File: src/rtl/ldm_sequencer_pkg.sv
// Shared definitions for the load-multiple sequencer: FSM encoding,
// addressing-mode codes ({P,U}) and the start-address helper.
package ldm_sequencer_pkg;

  typedef enum logic [1:0] {
    ST_IDLE  = 2'd0,
    ST_REQ   = 2'd1,
    ST_WRITE = 2'd2,
    ST_FIN   = 2'd3
  } state_e;

  localparam logic [1:0] MODE_DA = 2'b00;
  localparam logic [1:0] MODE_IA = 2'b01;
  localparam logic [1:0] MODE_DB = 2'b10;
  localparam logic [1:0] MODE_IB = 2'b11;

  localparam logic [3:0] R15_IDX = 4'd15;

  // Lowest word address of the block; transfers always walk upward from here.
  function automatic logic [31:0] start_addr(input logic [1:0] mode,
                                             input logic [31:0] base,
                                             input logic [4:0] n);
    logic [31:0] span;
    span = {25'd0, n, 2'b00};
    case (mode)
      MODE_IA: start_addr = base;
      MODE_IB: start_addr = base + 32'd4;
      MODE_DA: start_addr = base - span + 32'd4;
      default: start_addr = base - span;
    endcase
  endfunction

endpackage

File: src/rtl/ldm_sequencer_reglist_scan.sv
// Combinational register-list scanner: lowest set index, list with that
// bit removed, and population count.
module reglist_scan (
  input  logic [15:0] list,
  output logic [3:0]  low_idx,
  output logic [15:0] rem,
  output logic [4:0]  count
);

  always_comb begin
    low_idx = 4'd0;
    count   = 5'd0;
    for (int i = 15; i >= 0; i--) begin
      if (list[i]) low_idx = 4'(i);
    end
    for (int i = 0; i < 16; i++) begin
      count = count + {4'd0, list[i]};
    end
  end

  assign rem = list & (list - 16'd1);

endmodule

File: src/rtl/ldm_sequencer.sv
// Load-multiple sequencer: walks a 16-bit register list, issues one word read
// per register and writes results (or PC) plus optional base writeback.
module ldm_sequencer
  import ldm_sequencer_pkg::*;
(
  input  logic        clk,
  input  logic        reset,
  input  logic        start,
  input  logic [15:0] reglist,
  input  logic [3:0]  rn,
  input  logic [31:0] base,
  input  logic        pre,
  input  logic        up,
  input  logic        wback,
  output logic        mem_req,
  output logic [31:0] mem_addr,
  input  logic        mem_rvalid,
  input  logic [31:0] mem_rdata,
  output logic        we3,
  output logic [3:0]  wa3,
  output logic [31:0] wd3,
  output logic        we0,
  output logic [3:0]  wa0,
  output logic [31:0] wd0,
  output logic        pc_we,
  output logic [31:0] pc_wd,
  output logic        busy,
  output logic        done
);

  state_e      state_q, state_d;
  logic [15:0] list_q, list_d;
  logic [3:0]  rn_q, rn_d;
  logic        wb_en_q, wb_en_d;
  logic [31:0] wb_val_q, wb_val_d;
  logic        mem_req_q, mem_req_d;
  logic [31:0] mem_addr_q, mem_addr_d;
  logic        we3_q, we3_d, we0_q, we0_d, pc_we_q, pc_we_d;
  logic [3:0]  wa3_q, wa3_d, wa0_q, wa0_d;
  logic [31:0] wd3_q, wd3_d, wd0_q, wd0_d, pc_wd_q, pc_wd_d;
  logic        busy_q, busy_d, done_q, done_d;

  // In IDLE the scanner counts the incoming list; otherwise it walks the remainder.
  logic [15:0] scan_list, scan_rem;
  logic [3:0]  scan_low;
  logic [4:0]  scan_cnt;
  logic [31:0] span;

  assign scan_list = (state_q == ST_IDLE) ? reglist : list_q;
  assign span      = {25'd0, scan_cnt, 2'b00};

  reglist_scan u_scan (
    .list    (scan_list),
    .low_idx (scan_low),
    .rem     (scan_rem),
    .count   (scan_cnt)
  );

  always_comb begin
    state_d    = state_q;
    list_d     = list_q;
    rn_d       = rn_q;
    wb_en_d    = wb_en_q;
    wb_val_d   = wb_val_q;
    mem_req_d  = mem_req_q;
    mem_addr_d = mem_addr_q;
    we3_d      = 1'b0;
    wa3_d      = wa3_q;
    wd3_d      = wd3_q;
    we0_d      = 1'b0;
    wa0_d      = wa0_q;
    wd0_d      = wd0_q;
    pc_we_d    = 1'b0;
    pc_wd_d    = pc_wd_q;
    busy_d     = busy_q;
    done_d     = 1'b0;
    case (state_q)
      ST_IDLE: begin
        if (start) begin
          list_d   = reglist;
          rn_d     = rn;
          wb_en_d  = wback & ~reglist[rn];
          wb_val_d = up ? base + span : base - span;
          busy_d   = 1'b1;
          if (scan_cnt != 5'd0) begin
            state_d    = ST_REQ;
            mem_req_d  = 1'b1;
            mem_addr_d = start_addr({pre, up}, base, scan_cnt);
          end else begin
            state_d = ST_FIN;
            done_d  = 1'b1;
          end
        end
      end
      ST_REQ: begin
        if (mem_rvalid) begin
          state_d   = ST_WRITE;
          mem_req_d = 1'b0;
          list_d    = scan_rem;
          if (scan_low == R15_IDX) begin
            pc_we_d = 1'b1;
            pc_wd_d = {mem_rdata[31:2], 2'b00};
          end else begin
            we3_d = 1'b1;
            wa3_d = scan_low;
            wd3_d = mem_rdata;
          end
          // Writeback lands in the same cycle as the final register write.
          if (scan_rem == 16'd0 && wb_en_q) begin
            we0_d = 1'b1;
            wa0_d = rn_q;
            wd0_d = wb_val_q;
          end
        end
      end
      ST_WRITE: begin
        if (list_q != 16'd0) begin
          state_d    = ST_REQ;
          mem_req_d  = 1'b1;
          mem_addr_d = mem_addr_q + 32'd4;
        end else begin
          state_d = ST_FIN;
          done_d  = 1'b1;
        end
      end
      default: begin
        state_d = ST_IDLE;
        busy_d  = 1'b0;
      end
    endcase
  end

  always_ff @(posedge clk) begin
    if (reset) begin
      state_q    <= ST_IDLE;
      list_q     <= '0;
      rn_q       <= '0;
      wb_en_q    <= 1'b0;
      wb_val_q   <= '0;
      mem_req_q  <= 1'b0;
      mem_addr_q <= '0;
      we3_q      <= 1'b0;
      wa3_q      <= '0;
      wd3_q      <= '0;
      we0_q      <= 1'b0;
      wa0_q      <= '0;
      wd0_q      <= '0;
      pc_we_q    <= 1'b0;
      pc_wd_q    <= '0;
      busy_q     <= 1'b0;
      done_q     <= 1'b0;
    end else begin
      state_q    <= state_d;
      list_q     <= list_d;
      rn_q       <= rn_d;
      wb_en_q    <= wb_en_d;
      wb_val_q   <= wb_val_d;
      mem_req_q  <= mem_req_d;
      mem_addr_q <= mem_addr_d;
      we3_q      <= we3_d;
      wa3_q      <= wa3_d;
      wd3_q      <= wd3_d;
      we0_q      <= we0_d;
      wa0_q      <= wa0_d;
      wd0_q      <= wd0_d;
      pc_we_q    <= pc_we_d;
      pc_wd_q    <= pc_wd_d;
      busy_q     <= busy_d;
      done_q     <= done_d;
    end
  end

  assign mem_req  = mem_req_q;
  assign mem_addr = mem_addr_q;
  assign we3      = we3_q;
  assign wa3      = wa3_q;
  assign wd3      = wd3_q;
  assign we0      = we0_q;
  assign wa0      = wa0_q;
  assign wd0      = wd0_q;
  assign pc_we    = pc_we_q;
  assign pc_wd    = pc_wd_q;
  assign busy     = busy_q;
  assign done     = done_q;

endmodule

File: config.mk
export PLATFORM = asap7
export DESIGN_NAME = ldm_sequencer
export DESIGN_NICKNAME = d
export VERILOG_FILES = /design/src/rtl/ldm_sequencer_pkg.sv /design/src/rtl/ldm_sequencer_reglist_scan.sv /design/src/rtl/ldm_sequencer.sv
export SDC_FILE = /design/constraint.sdc
export NUM_CORES = 1
export LEC_CHECK = 0
export ABC_AREA = 1
export BUFFER_PORTS_ARGS = -buffer_cell BUFx3_ASAP7_75t_R
export CAP_MARGIN = 20
export CORE_UTILIZATION = 57
export CORNER = TC
export CTS_BUF_LIST = BUFx16f_ASAP7_75t_R
export CTS_CLUSTER_SIZE = 28
export DETAILED_ROUTE_END_ITERATION = 10
export HOLD_SLACK_MARGIN = 6.0
export PLACE_DENSITY_LB_ADDON = 0.2
export SYNTH_ARGS = -nofsm -noshare
export SYNTH_HDL_FRONTEND = slang
export SYNTH_SLANG_ARGS = --single-unit
File: constraint.sdc
# times in ps, capacitances in fF
create_clock -name clk -period 1720 [get_ports clk]
set_input_delay 344 -clock clk [delete_from_list [all_inputs] [get_ports clk]]
set_output_delay 344 -clock clk [all_outputs]
set_load 10 [all_outputs]
==> results of run 1 <==
-- cells by family (layout without fill, tap and decap cells) --
logic type / count (synthesis) / in the layout / share of synthesized area
AO/OA/AOI/OAI: 601 / 601 / 0.322
XOR/XNOR: 55 / 55 / 0.0433
adder cells (fa/ha/maj): 17 / 17 / 0.0165
buffers and inverters: 423 / 593 / 0.106
flip-flops: 195 / 195 / 0.277
other: 1 / 2 / 0.000213
AND/OR/NAND/NOR: 500 / 500 / 0.235
-- state kept, by name, summed over array words and instances, names as in the netlist, 2 cells and up --
name,count
wa0,4
rn_q,4
wa3,4
wd0,32
wb_val_q,32
wd3,32
pc_wd,30
mem_addr,32
list_q,16
state_q,2
-- worst register-to-register path: cells and delay by family, from the launching register on --
kind,cells,stage delay (ps)
buffers and inverters,7,209
DFF,1,117
xor gates and xnor gates,1,26
adders and majority gates,8,492
AOI/OAI and AO/OA,5,139
and+or+nand+nor,16,488
-- per-layer routing --
metal | track usage | vias to the layer above | share of wire
M7 | 0 | - | 0
M6 | 0 | 0 | 0
M5 | 0.0326 | 2 | 0.033
M4 | 0.0351 | 160 | 0.12
M3 | 0.251 | 1085 | 0.46
M2 | 0.314 | 8508 | 0.38
M1 | - | 6171 | -
-- how the worst max path moves through the flow --
stage / depth (start not counted) / to / slack [ps]
2_1_floorplan: 36 / wb_val_q[30]$_SDFFE_PP0P_ / 239
3_3_place_gp: 36 / wb_val_q[30]$_SDFFE_PP0P_ / 149
3_5_place_dp: 36 / wb_val_q[30]$_SDFFE_PP0P_ / 122
4_1_cts: 36 / wb_val_q[30]$_SDFFE_PP0P_ / 180
5_1_grt: 36 / wb_val_q[30]$_SDFFE_PP0P_ / 134
6_report: 36 / wb_val_q[30]$_SDFFE_PP0P_ / 179
-- power by group through the flow --
stage | clock network (mW) | registers (mW) | logic [mW]
after floorplan | 0 | 0.159 | 0.232
after global placement | 0 | 0.160 | 0.263
after detailed placement | 0 | 0.160 | 0.265
after CTS | 0.151 | 0.156 | 0.267
after global routing | 0.156 | 0.156 | 0.278
final | 0.150 | 0.156 | 0.268
-- cells in the mapped netlist, drive strengths merged --
master / count
OA21: 143
OR4: 2
AND5: 6
AO22: 5
XNOR2: 3
NAND2: 167
AOI21: 99
OR5: 5
BUF: 103
NOR2: 149
OAI21: 65
AO221: 18
NAND3: 19
AND2: 53
AOI221: 14
MAJ: 1
AO32: 1
AOI211: 13
FA: 16
NOR3: 27
AO21: 154
TIELO: 1
OAI22: 6
XOR2: 52
INV: 320
OR3: 18
AND4: 7
AND3: 44
OA211: 83
DFFHQN: 195
OR2: 3
-- cell type report --
type,count,share of cell area
Inverter,320,0.0607
Tap cell,140,0.0175
Timing Repair Buffer,241,0.0905
Tie cell,2,0.000376
Multi-Input combinational cell,1173,0.545
Clock inverter,14,0.0173
Sequential cell,195,0.244
Clock buffer,18,0.0248
-- cells in the final DEF (no fill, tap or decap), types with 53 or more instances in the layout --
cell type,n
NOR2x1_ASAP7_75t_R,144
AO21x1_ASAP7_75t_R,153
DFFHQNx1_ASAP7_75t_R,195
OA21x2_ASAP7_75t_R,143
AOI21x1_ASAP7_75t_R,99
INVx1_ASAP7_75t_R,313
AND2x2_ASAP7_75t_R,53
BUFx3_ASAP7_75t_R,241
NAND2x1_ASAP7_75t_R,164
OA211x2_ASAP7_75t_R,83
OAI21x1_ASAP7_75t_R,65
==> metrics.sh, run 1 <==
R2R-START='state_q[0]$_SDFFE_PP0P_'
CPMOSTUSEDCELL='FAx1_ASAP7_75t_R'
CTS_INSERTED_BUFFERS=17
SYNTH_AREA_LEADERS='DFFHQNx1_ASAP7_75t_R, OA21x2_ASAP7_75t_R, NAND2x1_ASAP7_75t_R'
RSZ_0062_RAISED_AFTER_GLOBAL_ROUTING='false'
FIN_NETS=2057
TIMING.RR.END='wb_val_q[30]$_SDFFE_PP0P_'
VIA_COUNT_OF_THE_FIRST_GLOBAL_ROUTING_PASS=14371
LAYOUT-DRIVE-GT1-SHARE=0.318
CRIT_PATH_MAX_INCR_DELAY_PS=107
IR_DROP_uV=1950
FINAL_NUMBER_OF_MAX_TRANSITION_VIOLATIONS=0
STATUS='complete, no violations'
N_ANTENNA_CELL=0
SYNTHDISTINCTLIBCELLS=43
INITIAL_UTILIZATION=0.574
DETAIL_ROUTE.FIRST_PASS.ITERATIONS=4
FIN_WS_PS=179
CTS.SINK_COUNT=195
DP_SLACK_PS=122
DIE_HEIGHT_UM=21.0
POWER.NET_SWITCHING_mW=0.243
SYNTH-WARNING-COUNT=1
CLKTRANSATPATHREGS_PS=17
TIMING.SETUP.CRITICAL_PATH_CLASS='input pin to flop'
DRT-VIAS-PER-INSTANCE=7.57
HOLD_PATH_DEPTH=1
PORT-BUFFER-COUNT=230
MIN_PERIOD_PS=1541
POST_DRT_WL_PER_CELL_UM=2.27
GRT_START_MAX_NET_PINS=92
POST-ROUTE-CELL-AREA_UM2=233
CTS_SETUP_BUFFERS=0
DRT_WL_TOTAL_MM=4.78
DIE_X_EXTENT_UM=21.0
WORST_HOLD_SLACK_PS=54.6
M2WIRELENGTH_MM=1.83
CLK_LATENCY_PS=62
CLOCKBUFFERDEPTH=2
WORST-SLEW-PIN-TRANSITION_PS=237
CORE_AREA_UM2=358
POST-PLACE-CELLS=2071
FOOTPRINT_OF_THE_MULTI_INPUT_GATES_UM2=127
TOTAL_DESIGN_POWER_mW=0.574
REGTOREGSETUPSLACK_PS=229
CP_SLOWEST_CELL='FAx1_ASAP7_75t_R'
NETLIST.AREA_LEADER.SHARE=0.277
POWER.DENSITY_CELL_AREA_mW_PER_MM2=2470
WORST_SETUP_PATH_END_KIND='flop'
GRT_OVERFLOW_TOTAL=0
DETAILROUTE.WIRELENGTH.M4_UM=596
HTREE_LEVELS=4
FINAL_HOLD_VIOL_COUNT=0
AVG_CELL_AREA_SYN_UM2=0.115
IO-PIN-COUNT=233
CP.ARRIVAL_PS=1582
CLOCK_POWER_SHARE=0.262
AREA_GROWTH_SYN_TO_LAYOUT_PCT=13.3
MAPPEDNETLISTAREA_UM2=206
SLEW_LIMIT_HEADROOM=0.261
YOSYS.AREA.TOP_TYPE='DFFHQNx1_ASAP7_75t_R'
CRITICAL-PATH-TOP-DELAY-FAMILY='adder cells'
TOTAL_LEAKAGE_POWER_nW=207
ROOT_BUFFER='BUFx16f_ASAP7_75t_R'
POSTSYNTHREGISTERBITS=195
SYNTHESIS.INSTANCES=1792
PLACED_INSTANCE_AREA_UM2=223
CRITICAL_PATH_BUF_INV_COUNT=7
DRV_CAP=0
SETUP_VIOL_COUNT_FINAL=0
PLACE.GP.CONGESTION=0.627
AREA.SEQUENTIAL_UM2=56.9
STDCELL_COUNT=2103
M3_LENGTH_MM=2.20
POWER_FRAC_COMB=0.467
TIMING.CRITICAL_PATH.FANOUT_MAX=6
SWITCHING_SHARE=0.423
FINALCLOCKSKEW_PS=6.17
CRIT_PATH_START_KIND='input pin'
DRC_ERRORS=0
CTSRESIZECOUNT=0
TOTAL_NUMBER_OF_PLACEMENT_ROWS=70
MAX_FREQ_GHz=0.649
SYNTH.YOSYS.SEQ_AREA_SHARE=0.277
R2R_CELL_COUNT=37
GROUTE.USAGE.OVERALL=0.130
FINAL_ANTENNA_NET_COUNT=0
DRT_FIRST_ITER_VIOLATIONS=395
HOLD-PATH-ENDPOINT='rn_q[0]$_SDFFE_PP0P_'
HOLD_PATH_STARTPOINT='rn_q[0]$_SDFFE_PP0P_'
FILL_CELLS=1936
REQUIRED_PS=1761
CTS_HOLD_BUF=0
CELLINTERNALPOWER_mW=0.331
HPWLAFTERDP_MM=3.63
WIRE_LENGTH_OF_THE_FIRST_GLOBAL_ROUTING_PASS_MM=7.35
FIN_SETUP_TNS_PS=0
DIE_AREA_UM2=441
P_SEQ_FRAC=0.271
LAYOUT.CORE_UTILIZATION=0.650
CRITPATHLAUNCH='reglist[0]'
TIMING.HOLD.WORST.CLASS='flop to flop'
NUM_VIAS=15926
FINALCRITPERIODSHARE=0.896
CTS_TREE='done'
Power figures use the tool's default switching activity.
==> inputs of run 2 (changes only) <==
- CELL_PAD_IN_SITES_DETAIL_PLACEMENT: unset -> 0
- CELL_PAD_IN_SITES_GLOBAL_PLACEMENT: unset -> 1
- CORE_UTILIZATION: 57 -> 40
==> metrics.sh, run 2 (same netlist as run 1, synthesis figures left out) <==
HPWLAFTERDP_MM=4.09
GROUTE.USAGE.OVERALL=0.105
DRV_CAP=0
CLK_LATENCY_PS=66
DIE_HEIGHT_UM=24.7
TIMING.SETUP.CRITICAL_PATH_CLASS='input pin to flop'
POWER.NET_SWITCHING_mW=0.241
CTS_HOLD_BUF=0
STATUS='complete, no violations'
ROOT_BUFFER='BUFx16f_ASAP7_75t_R'
MOSTFREQUENTLAYOUTCELLS='INVx1_ASAP7_75t_R, BUFx3_ASAP7_75t_R, DFFHQNx1_ASAP7_75t_R'
DRT-VIAS-PER-INSTANCE=7.43
CLKTRANSATPATHREGS_PS=15
FIN_NETS=2060
FINAL_ANTENNA_NET_COUNT=0
DIE_X_EXTENT_UM=24.7
HTREE_LEVELS=4
SLEW_LIMIT_HEADROOM=0.263
MIN_PERIOD_PS=1544
DETAIL_ROUTE.FIRST_PASS.ITERATIONS=4
MAX_FREQ_GHz=0.648
CRITICAL-PATH-TOP-DELAY-FAMILY='adder cells'
GRT_OVERFLOW_TOTAL=0
CTS_INSERTED_BUFFERS=17
P_SEQ_FRAC=0.274
NUM_VIAS=15844
HOLD_PATH_STARTPOINT='rn_q[1]$_SDFFE_PP0P_'
CRIT_PATH_START_KIND='input pin'
FIN_SETUP_TNS_PS=0
AREA.SEQUENTIAL_UM2=56.9
CTS_TREE='done'
CP_SLOWEST_CELL='FAx1_ASAP7_75t_R'
CTS_SETUP_BUFFERS=0
REQUIRED_PS=1761
R2R-START='state_q[0]$_SDFFE_PP0P_'
DRC_ERRORS=0
WORST-SLEW-PIN-TRANSITION_PS=236
DRT_WL_TOTAL_MM=5.34
SETUP_VIOL_COUNT_FINAL=0
CRITPATHLAUNCH='reglist[0]'
AREA_GROWTH_SYN_TO_LAYOUT_PCT=13.3
CTS.SINK_COUNT=195
CRIT_PATH_MAX_INCR_DELAY_PS=110
VIA_COUNT_OF_THE_FIRST_GLOBAL_ROUTING_PASS=14012
TOTAL_DESIGN_POWER_mW=0.570
POWER_FRAC_COMB=0.471
RSZ_0062_RAISED_AFTER_GLOBAL_ROUTING='false'
INITIAL_UTILIZATION=0.405
LAYOUT.CORE_UTILIZATION=0.459
LAYOUT-DRIVE-GT1-SHARE=0.319
WIRE_LENGTH_OF_THE_FIRST_GLOBAL_ROUTING_PASS_MM=8.01
FINAL_NUMBER_OF_MAX_TRANSITION_VIOLATIONS=0
FINAL_COMMON_CELL='INVx1_ASAP7_75t_R'
DRT_FIRST_ITER_VIOLATIONS=307
CTSRESIZECOUNT=0
TIMING.CRITICAL_PATH.FANOUT_MAX=6
N_ANTENNA_CELL=0
GRT_START_MAX_NET_PINS=70
TOTAL_LEAKAGE_POWER_nW=207
CLOCK_POWER_SHARE=0.256
FINALCRITPERIODSHARE=0.898
POWER.DENSITY_CELL_AREA_mW_PER_MM2=2450
CRITICAL_PATH_BUF_INV_COUNT=7
IR_DROP_uV=1500
PLACE.GP.CONGESTION=0.588
FILL_CELLS=2704
TOTAL_NUMBER_OF_PLACEMENT_ROWS=83
TIMING.HOLD.WORST.CLASS='flop to flop'
FINALCLOCKSKEW_PS=10.1
CP.ARRIVAL_PS=1585
CLOCKBUFFERDEPTH=2
PORT-BUFFER-COUNT=230
IO-PIN-COUNT=233
CPMOSTUSEDCELL='FAx1_ASAP7_75t_R'
WORST_SETUP_PATH_END_KIND='flop'
FINAL_HOLD_VIOL_COUNT=0
CELLINTERNALPOWER_mW=0.329
FOOTPRINT_OF_THE_MULTI_INPUT_GATES_UM2=127
POST_DRT_WL_PER_CELL_UM=2.50
DIE_AREA_UM2=609
SWITCHING_SHARE=0.422
CORE_AREA_UM2=507
-- run 2: power by group through the flow --
stage | registers, mW | logic (mW) | clock network, mW
finish | 0.156 | 0.268 | 0.146
global route | 0.156 | 0.281 | 0.152
CTS | 0.156 | 0.269 | 0.148
detailed placement | 0.160 | 0.268 | 0
global placement | 0.160 | 0.267 | 0
floorplan | 0.159 | 0.232 | 0
-- run 2: area by class of cell --
| type | instances | share of cell area |
|---|---|---|
| clock inverter | 14 | 0.0126 |
| tie | 2 | 0.000376 |
| tap | 166 | 0.0208 |
| sequential | 195 | 0.244 |
| clock buffer | 18 | 0.0248 |
| inverter | 320 | 0.0607 |
| timing repair buffer | 244 | 0.0917 |
| multi-input combinational | 1173 | 0.545 |
-- run 2: worst paths after layout --
| kind | end | slack [ps] | cells past startpoint |
|---|---|---|---|
| worst max-delay path | wb_val_q[30]$_SDFFE_PP0P_ | 176 | 36 |
| worst min-delay path | rn_q[1]$_SDFFE_PP0P_ | 54 | 1 |
| worst max register to register | wb_val_q[30]$_SDFFE_PP0P_ | 228 | 37 |
| worst min register to register | rn_q[1]$_SDFFE_PP0P_ | 54 | 1 |
-- run 2: metrics by stage --
stage | area (um2) | cells | setup WS (ps) | hold slack, ps
final | 233 | 2132 | 176 | 54.5
after global routing | 233 | 2132 | 117 | 55.9
after CTS | 233 | 2132 | 182 | 55.1
after detailed placement | 224 | 2100 | 118 | 55.1
after global placement | 224 | 2100 | 134 | 54.8
after floorplan | 206 | 1793 | 239 | 53.5
-- run 2: metal layers --
metal / global-route usage / share of wire / wire, um / vias up
M2: 0.263 / 0.43 / 2320 / 8737
M1: - / - / - / 6175
M6: 0 / 0 / 0 / 0
M4: 0.0338 / 0.092 / 493 / 110
M5: 0.0243 / 0.028 / 149 / 0
M7: 0 / 0 / 0 / -
M3: 0.193 / 0.45 / 2380 / 822
-- run 2: worst register-to-register path: cells and delay by family (launching register included) --
| family | cells | stage delay (ps) |
|---|---|---|
| xor gates and xnor gates | 1 | 26 |
| AOI/OAI and AO/OA | 5 | 138 |
| buffers and inverters | 7 | 208 |
| DFF | 1 | 118 |
| adders and majority gates | 8 | 498 |
| and+or+nand+nor | 16 | 484 |
==> inputs of run 3 (changes only) <==
- GPL_TIMING_DRIVEN: unset -> 0
- SLEW_MARGIN: unset -> 30
- SYNTH_HIERARCHICAL: unset -> 1
- SYNTH_MINIMUM_KEEP_SIZE: unset -> 0
==> metrics.sh, run 3 <==
DRC_ERRORS=0
DIE_X_EXTENT_UM=25.4
DIE_HEIGHT_UM=25.4
IR_DROP_uV=2570
RSZ_0062_RAISED_AFTER_GLOBAL_ROUTING='false'
FILL_CELLS=3016
N_ANTENNA_CELL=0
CTS_HOLD_BUF=0
DIE_AREA_UM2=645
CLOCKBUFFERDEPTH=2
PLACE.GP.CONGESTION=0.601
TIMING.SETUP.CRITICAL_PATH_CLASS='input pin to flop'
CLK_LATENCY_PS=66
FIN_SETUP_TNS_PS=0
MAPPEDNETLISTAREA_UM2=219
TOTAL_DESIGN_POWER_mW=0.939
STATUS='complete, no violations'
CTS_TREE='done'
TOTAL_LEAKAGE_POWER_nW=227
PORT-BUFFER-COUNT=218
MIN_PERIOD_PS=1278
CP.ARRIVAL_PS=1332
GRT_START_MAX_NET_PINS=22
FIN_WS_PS=442
REQUIRED_PS=1774
DP_SLACK_PS=374
NETLIST.AREA_LEADER.SHARE=0.260
SYNTH.YOSYS.SEQ_AREA_SHARE=0.260
SLEW_LIMIT_HEADROOM=0.685
FINAL_COMMON_CELL='INVx1_ASAP7_75t_R'
WIRE_LENGTH_OF_THE_FIRST_GLOBAL_ROUTING_PASS_MM=9.33
SETUP_VIOL_COUNT_FINAL=0
FIN_NETS=2266
FINALCLOCKSKEW_PS=9.18
YOSYS.AREA.TOP_TYPE='DFFHQNx1_ASAP7_75t_R'
TIMING.HOLD.WORST.CLASS='flop to flop'
CORE_AREA_UM2=542
AVG_CELL_AREA_SYN_UM2=0.114
CTSRESIZECOUNT=0
IO-PIN-COUNT=233
LAYOUT-DRIVE-GT1-SHARE=0.378
SYNTHESIS.INSTANCES=1925
DRT_WL_TOTAL_MM=6.30
SYNTH.MOST_COMMON_CELL='INVx1_ASAP7_75t_R'
GRT_OVERFLOW_TOTAL=0
AREA_GROWTH_SYN_TO_LAYOUT_PCT=15.2
SYNTHTOPCELLSBYCOUNT='INVx1_ASAP7_75t_R, DFFHQNx1_ASAP7_75t_R, OA21x2_ASAP7_75t_R'
HPWLAFTERDP_MM=5.26
MAX_FREQ_GHz=0.782
VIA_COUNT_OF_THE_FIRST_GLOBAL_ROUTING_PASS=15887
CTS_SETUP_BUFFERS=0
CPMOSTUSEDCELL='FAx1_ASAP7_75t_R'
CRITICAL_PATH_BUF_INV_COUNT=5
FINAL_NUMBER_OF_MAX_TRANSITION_VIOLATIONS=0
CLKTRANSATPATHREGS_PS=14
NUM_VIAS=17631
SYNTHDISTINCTLIBCELLS=53
DETAIL_ROUTE.FIRST_PASS.ITERATIONS=4
CRITICAL-PATH-TOP-DELAY-FAMILY='adder cells'
HTREE_LEVELS=4
CP_SLOWEST_CELL='FAx1_ASAP7_75t_R'
SYNTH_FF_TYPE='DFFHQNx1_ASAP7_75t_R'
MOSTFREQUENTLAYOUTCELLS='INVx1_ASAP7_75t_R, BUFx3_ASAP7_75t_R, DFFHQNx1_ASAP7_75t_R'
CTS_INSERTED_BUFFERS=17
TOTAL_NUMBER_OF_PLACEMENT_ROWS=86
CRIT_PATH_START_KIND='input pin'
SYNTH_AREA_LEADERS='DFFHQNx1_ASAP7_75t_R, OA21x2_ASAP7_75t_R, NAND2x1_ASAP7_75t_R'
GROUTE.USAGE.OVERALL=0.118
DRT_FIRST_ITER_VIOLATIONS=310
POST_DRT_WL_PER_CELL_UM=2.68
CRIT_PATH_MAX_INCR_DELAY_PS=81
TIMING.CRITICAL_PATH.FANOUT_MAX=6
FINAL_ANTENNA_NET_COUNT=0
WORST-SLEW-PIN-TRANSITION_PS=101
WORST_SETUP_PATH_END_KIND='flop'
POWER.DENSITY_CELL_AREA_mW_PER_MM2=3730
DRV_CAP=0
ROOT_BUFFER='BUFx16f_ASAP7_75t_R'
ASYNC_FLOP_SHARE=0
FINALCRITPERIODSHARE=0.743
SYNTH-WARNING-COUNT=33
CTS.SINK_COUNT=195
FINAL_HOLD_VIOL_COUNT=0
DRT-VIAS-PER-INSTANCE=7.51
POSTSYNTHREGISTERBITS=195
INITIAL_UTILIZATION=0.404
## run 3: routing by layer
metal / global-route usage / wire length, um / share of wire / vias to the layer above
M6: 0 / 0 / 0 / 0
M1: - / - / - / 6735
M7: 0 / 0 / 0 / -
M3: 0.238 / 3050 / 0.48 / 975
M5: 0.0243 / 152 / 0.024 / 0
M2: 0.279 / 2560 / 0.41 / 9799
M4: 0.0290 / 537 / 0.085 / 122
## run 3: worst paths after layout
check                       startpoint                   endpoint  slack, ps  depth (start not counted)
max                         reglist[0]  wb_val_q[31]$_SDFFE_PP0P_        442                         30
min          wb_val_q[10]$_SDFFE_PP0P_  wb_val_q[10]$_SDFFE_PP0P_         61                          1
max reg2reg    state_q[1]$_SDFFE_PP0P_  wb_val_q[31]$_SDFFE_PP0P_        548                         34
min reg2reg  wb_val_q[10]$_SDFFE_PP0P_  wb_val_q[10]$_SDFFE_PP0P_         61                          1
## run 3: report_power, final
group	internal [mW]	leakage, nW	total [mW]	switching, mW
logic	0.236	172	0.614	0.378
clock network	0.0760	11.6	0.145	0.0689
registers	0.168	43.4	0.180	0.0125
total	0.480	227	0.939	0.459
## run 3: cell families after synthesis
kind of cell    after synthesis  synth area share
other cells                   2          0.000400
xor+xnor                     72            0.0532
buf+inv                     464             0.114
compound gates              599             0.303
simple gates                578             0.257
fa+ha+maj                    15            0.0130
flops                       195             0.260
## run 3: area by class of cell
type,count,area (um2),share of cell area
plain buffers,112,9.04,0.0359
clock buffers,17,5.45,0.0216
clock inverters,15,3.66,0.0145
inverters,352,15.9,0.0630
multi-input cells,1264,137,0.543
flip-flops and latches,195,56.9,0.226
well taps,172,5.02,0.0199
tie cells,3,0.131,0.000521
repair buffers,218,19.1,0.0757
## run 3: metrics by stage
step | area, um2 | hold slack, ps | utilization | std cells
2_1_floorplan | 219 | 59.0 | - | 1926
3_3_place_gp | 243 | 61.8 | 0.449 | 2316
3_5_place_dp | 243 | 61.9 | 0.449 | 2316
4_1_cts | 252 | 61.9 | 0.465 | 2348
5_1_grt | 252 | 65.6 | 0.465 | 2348
6_report | 252 | 61.3 | 0.465 | 2348
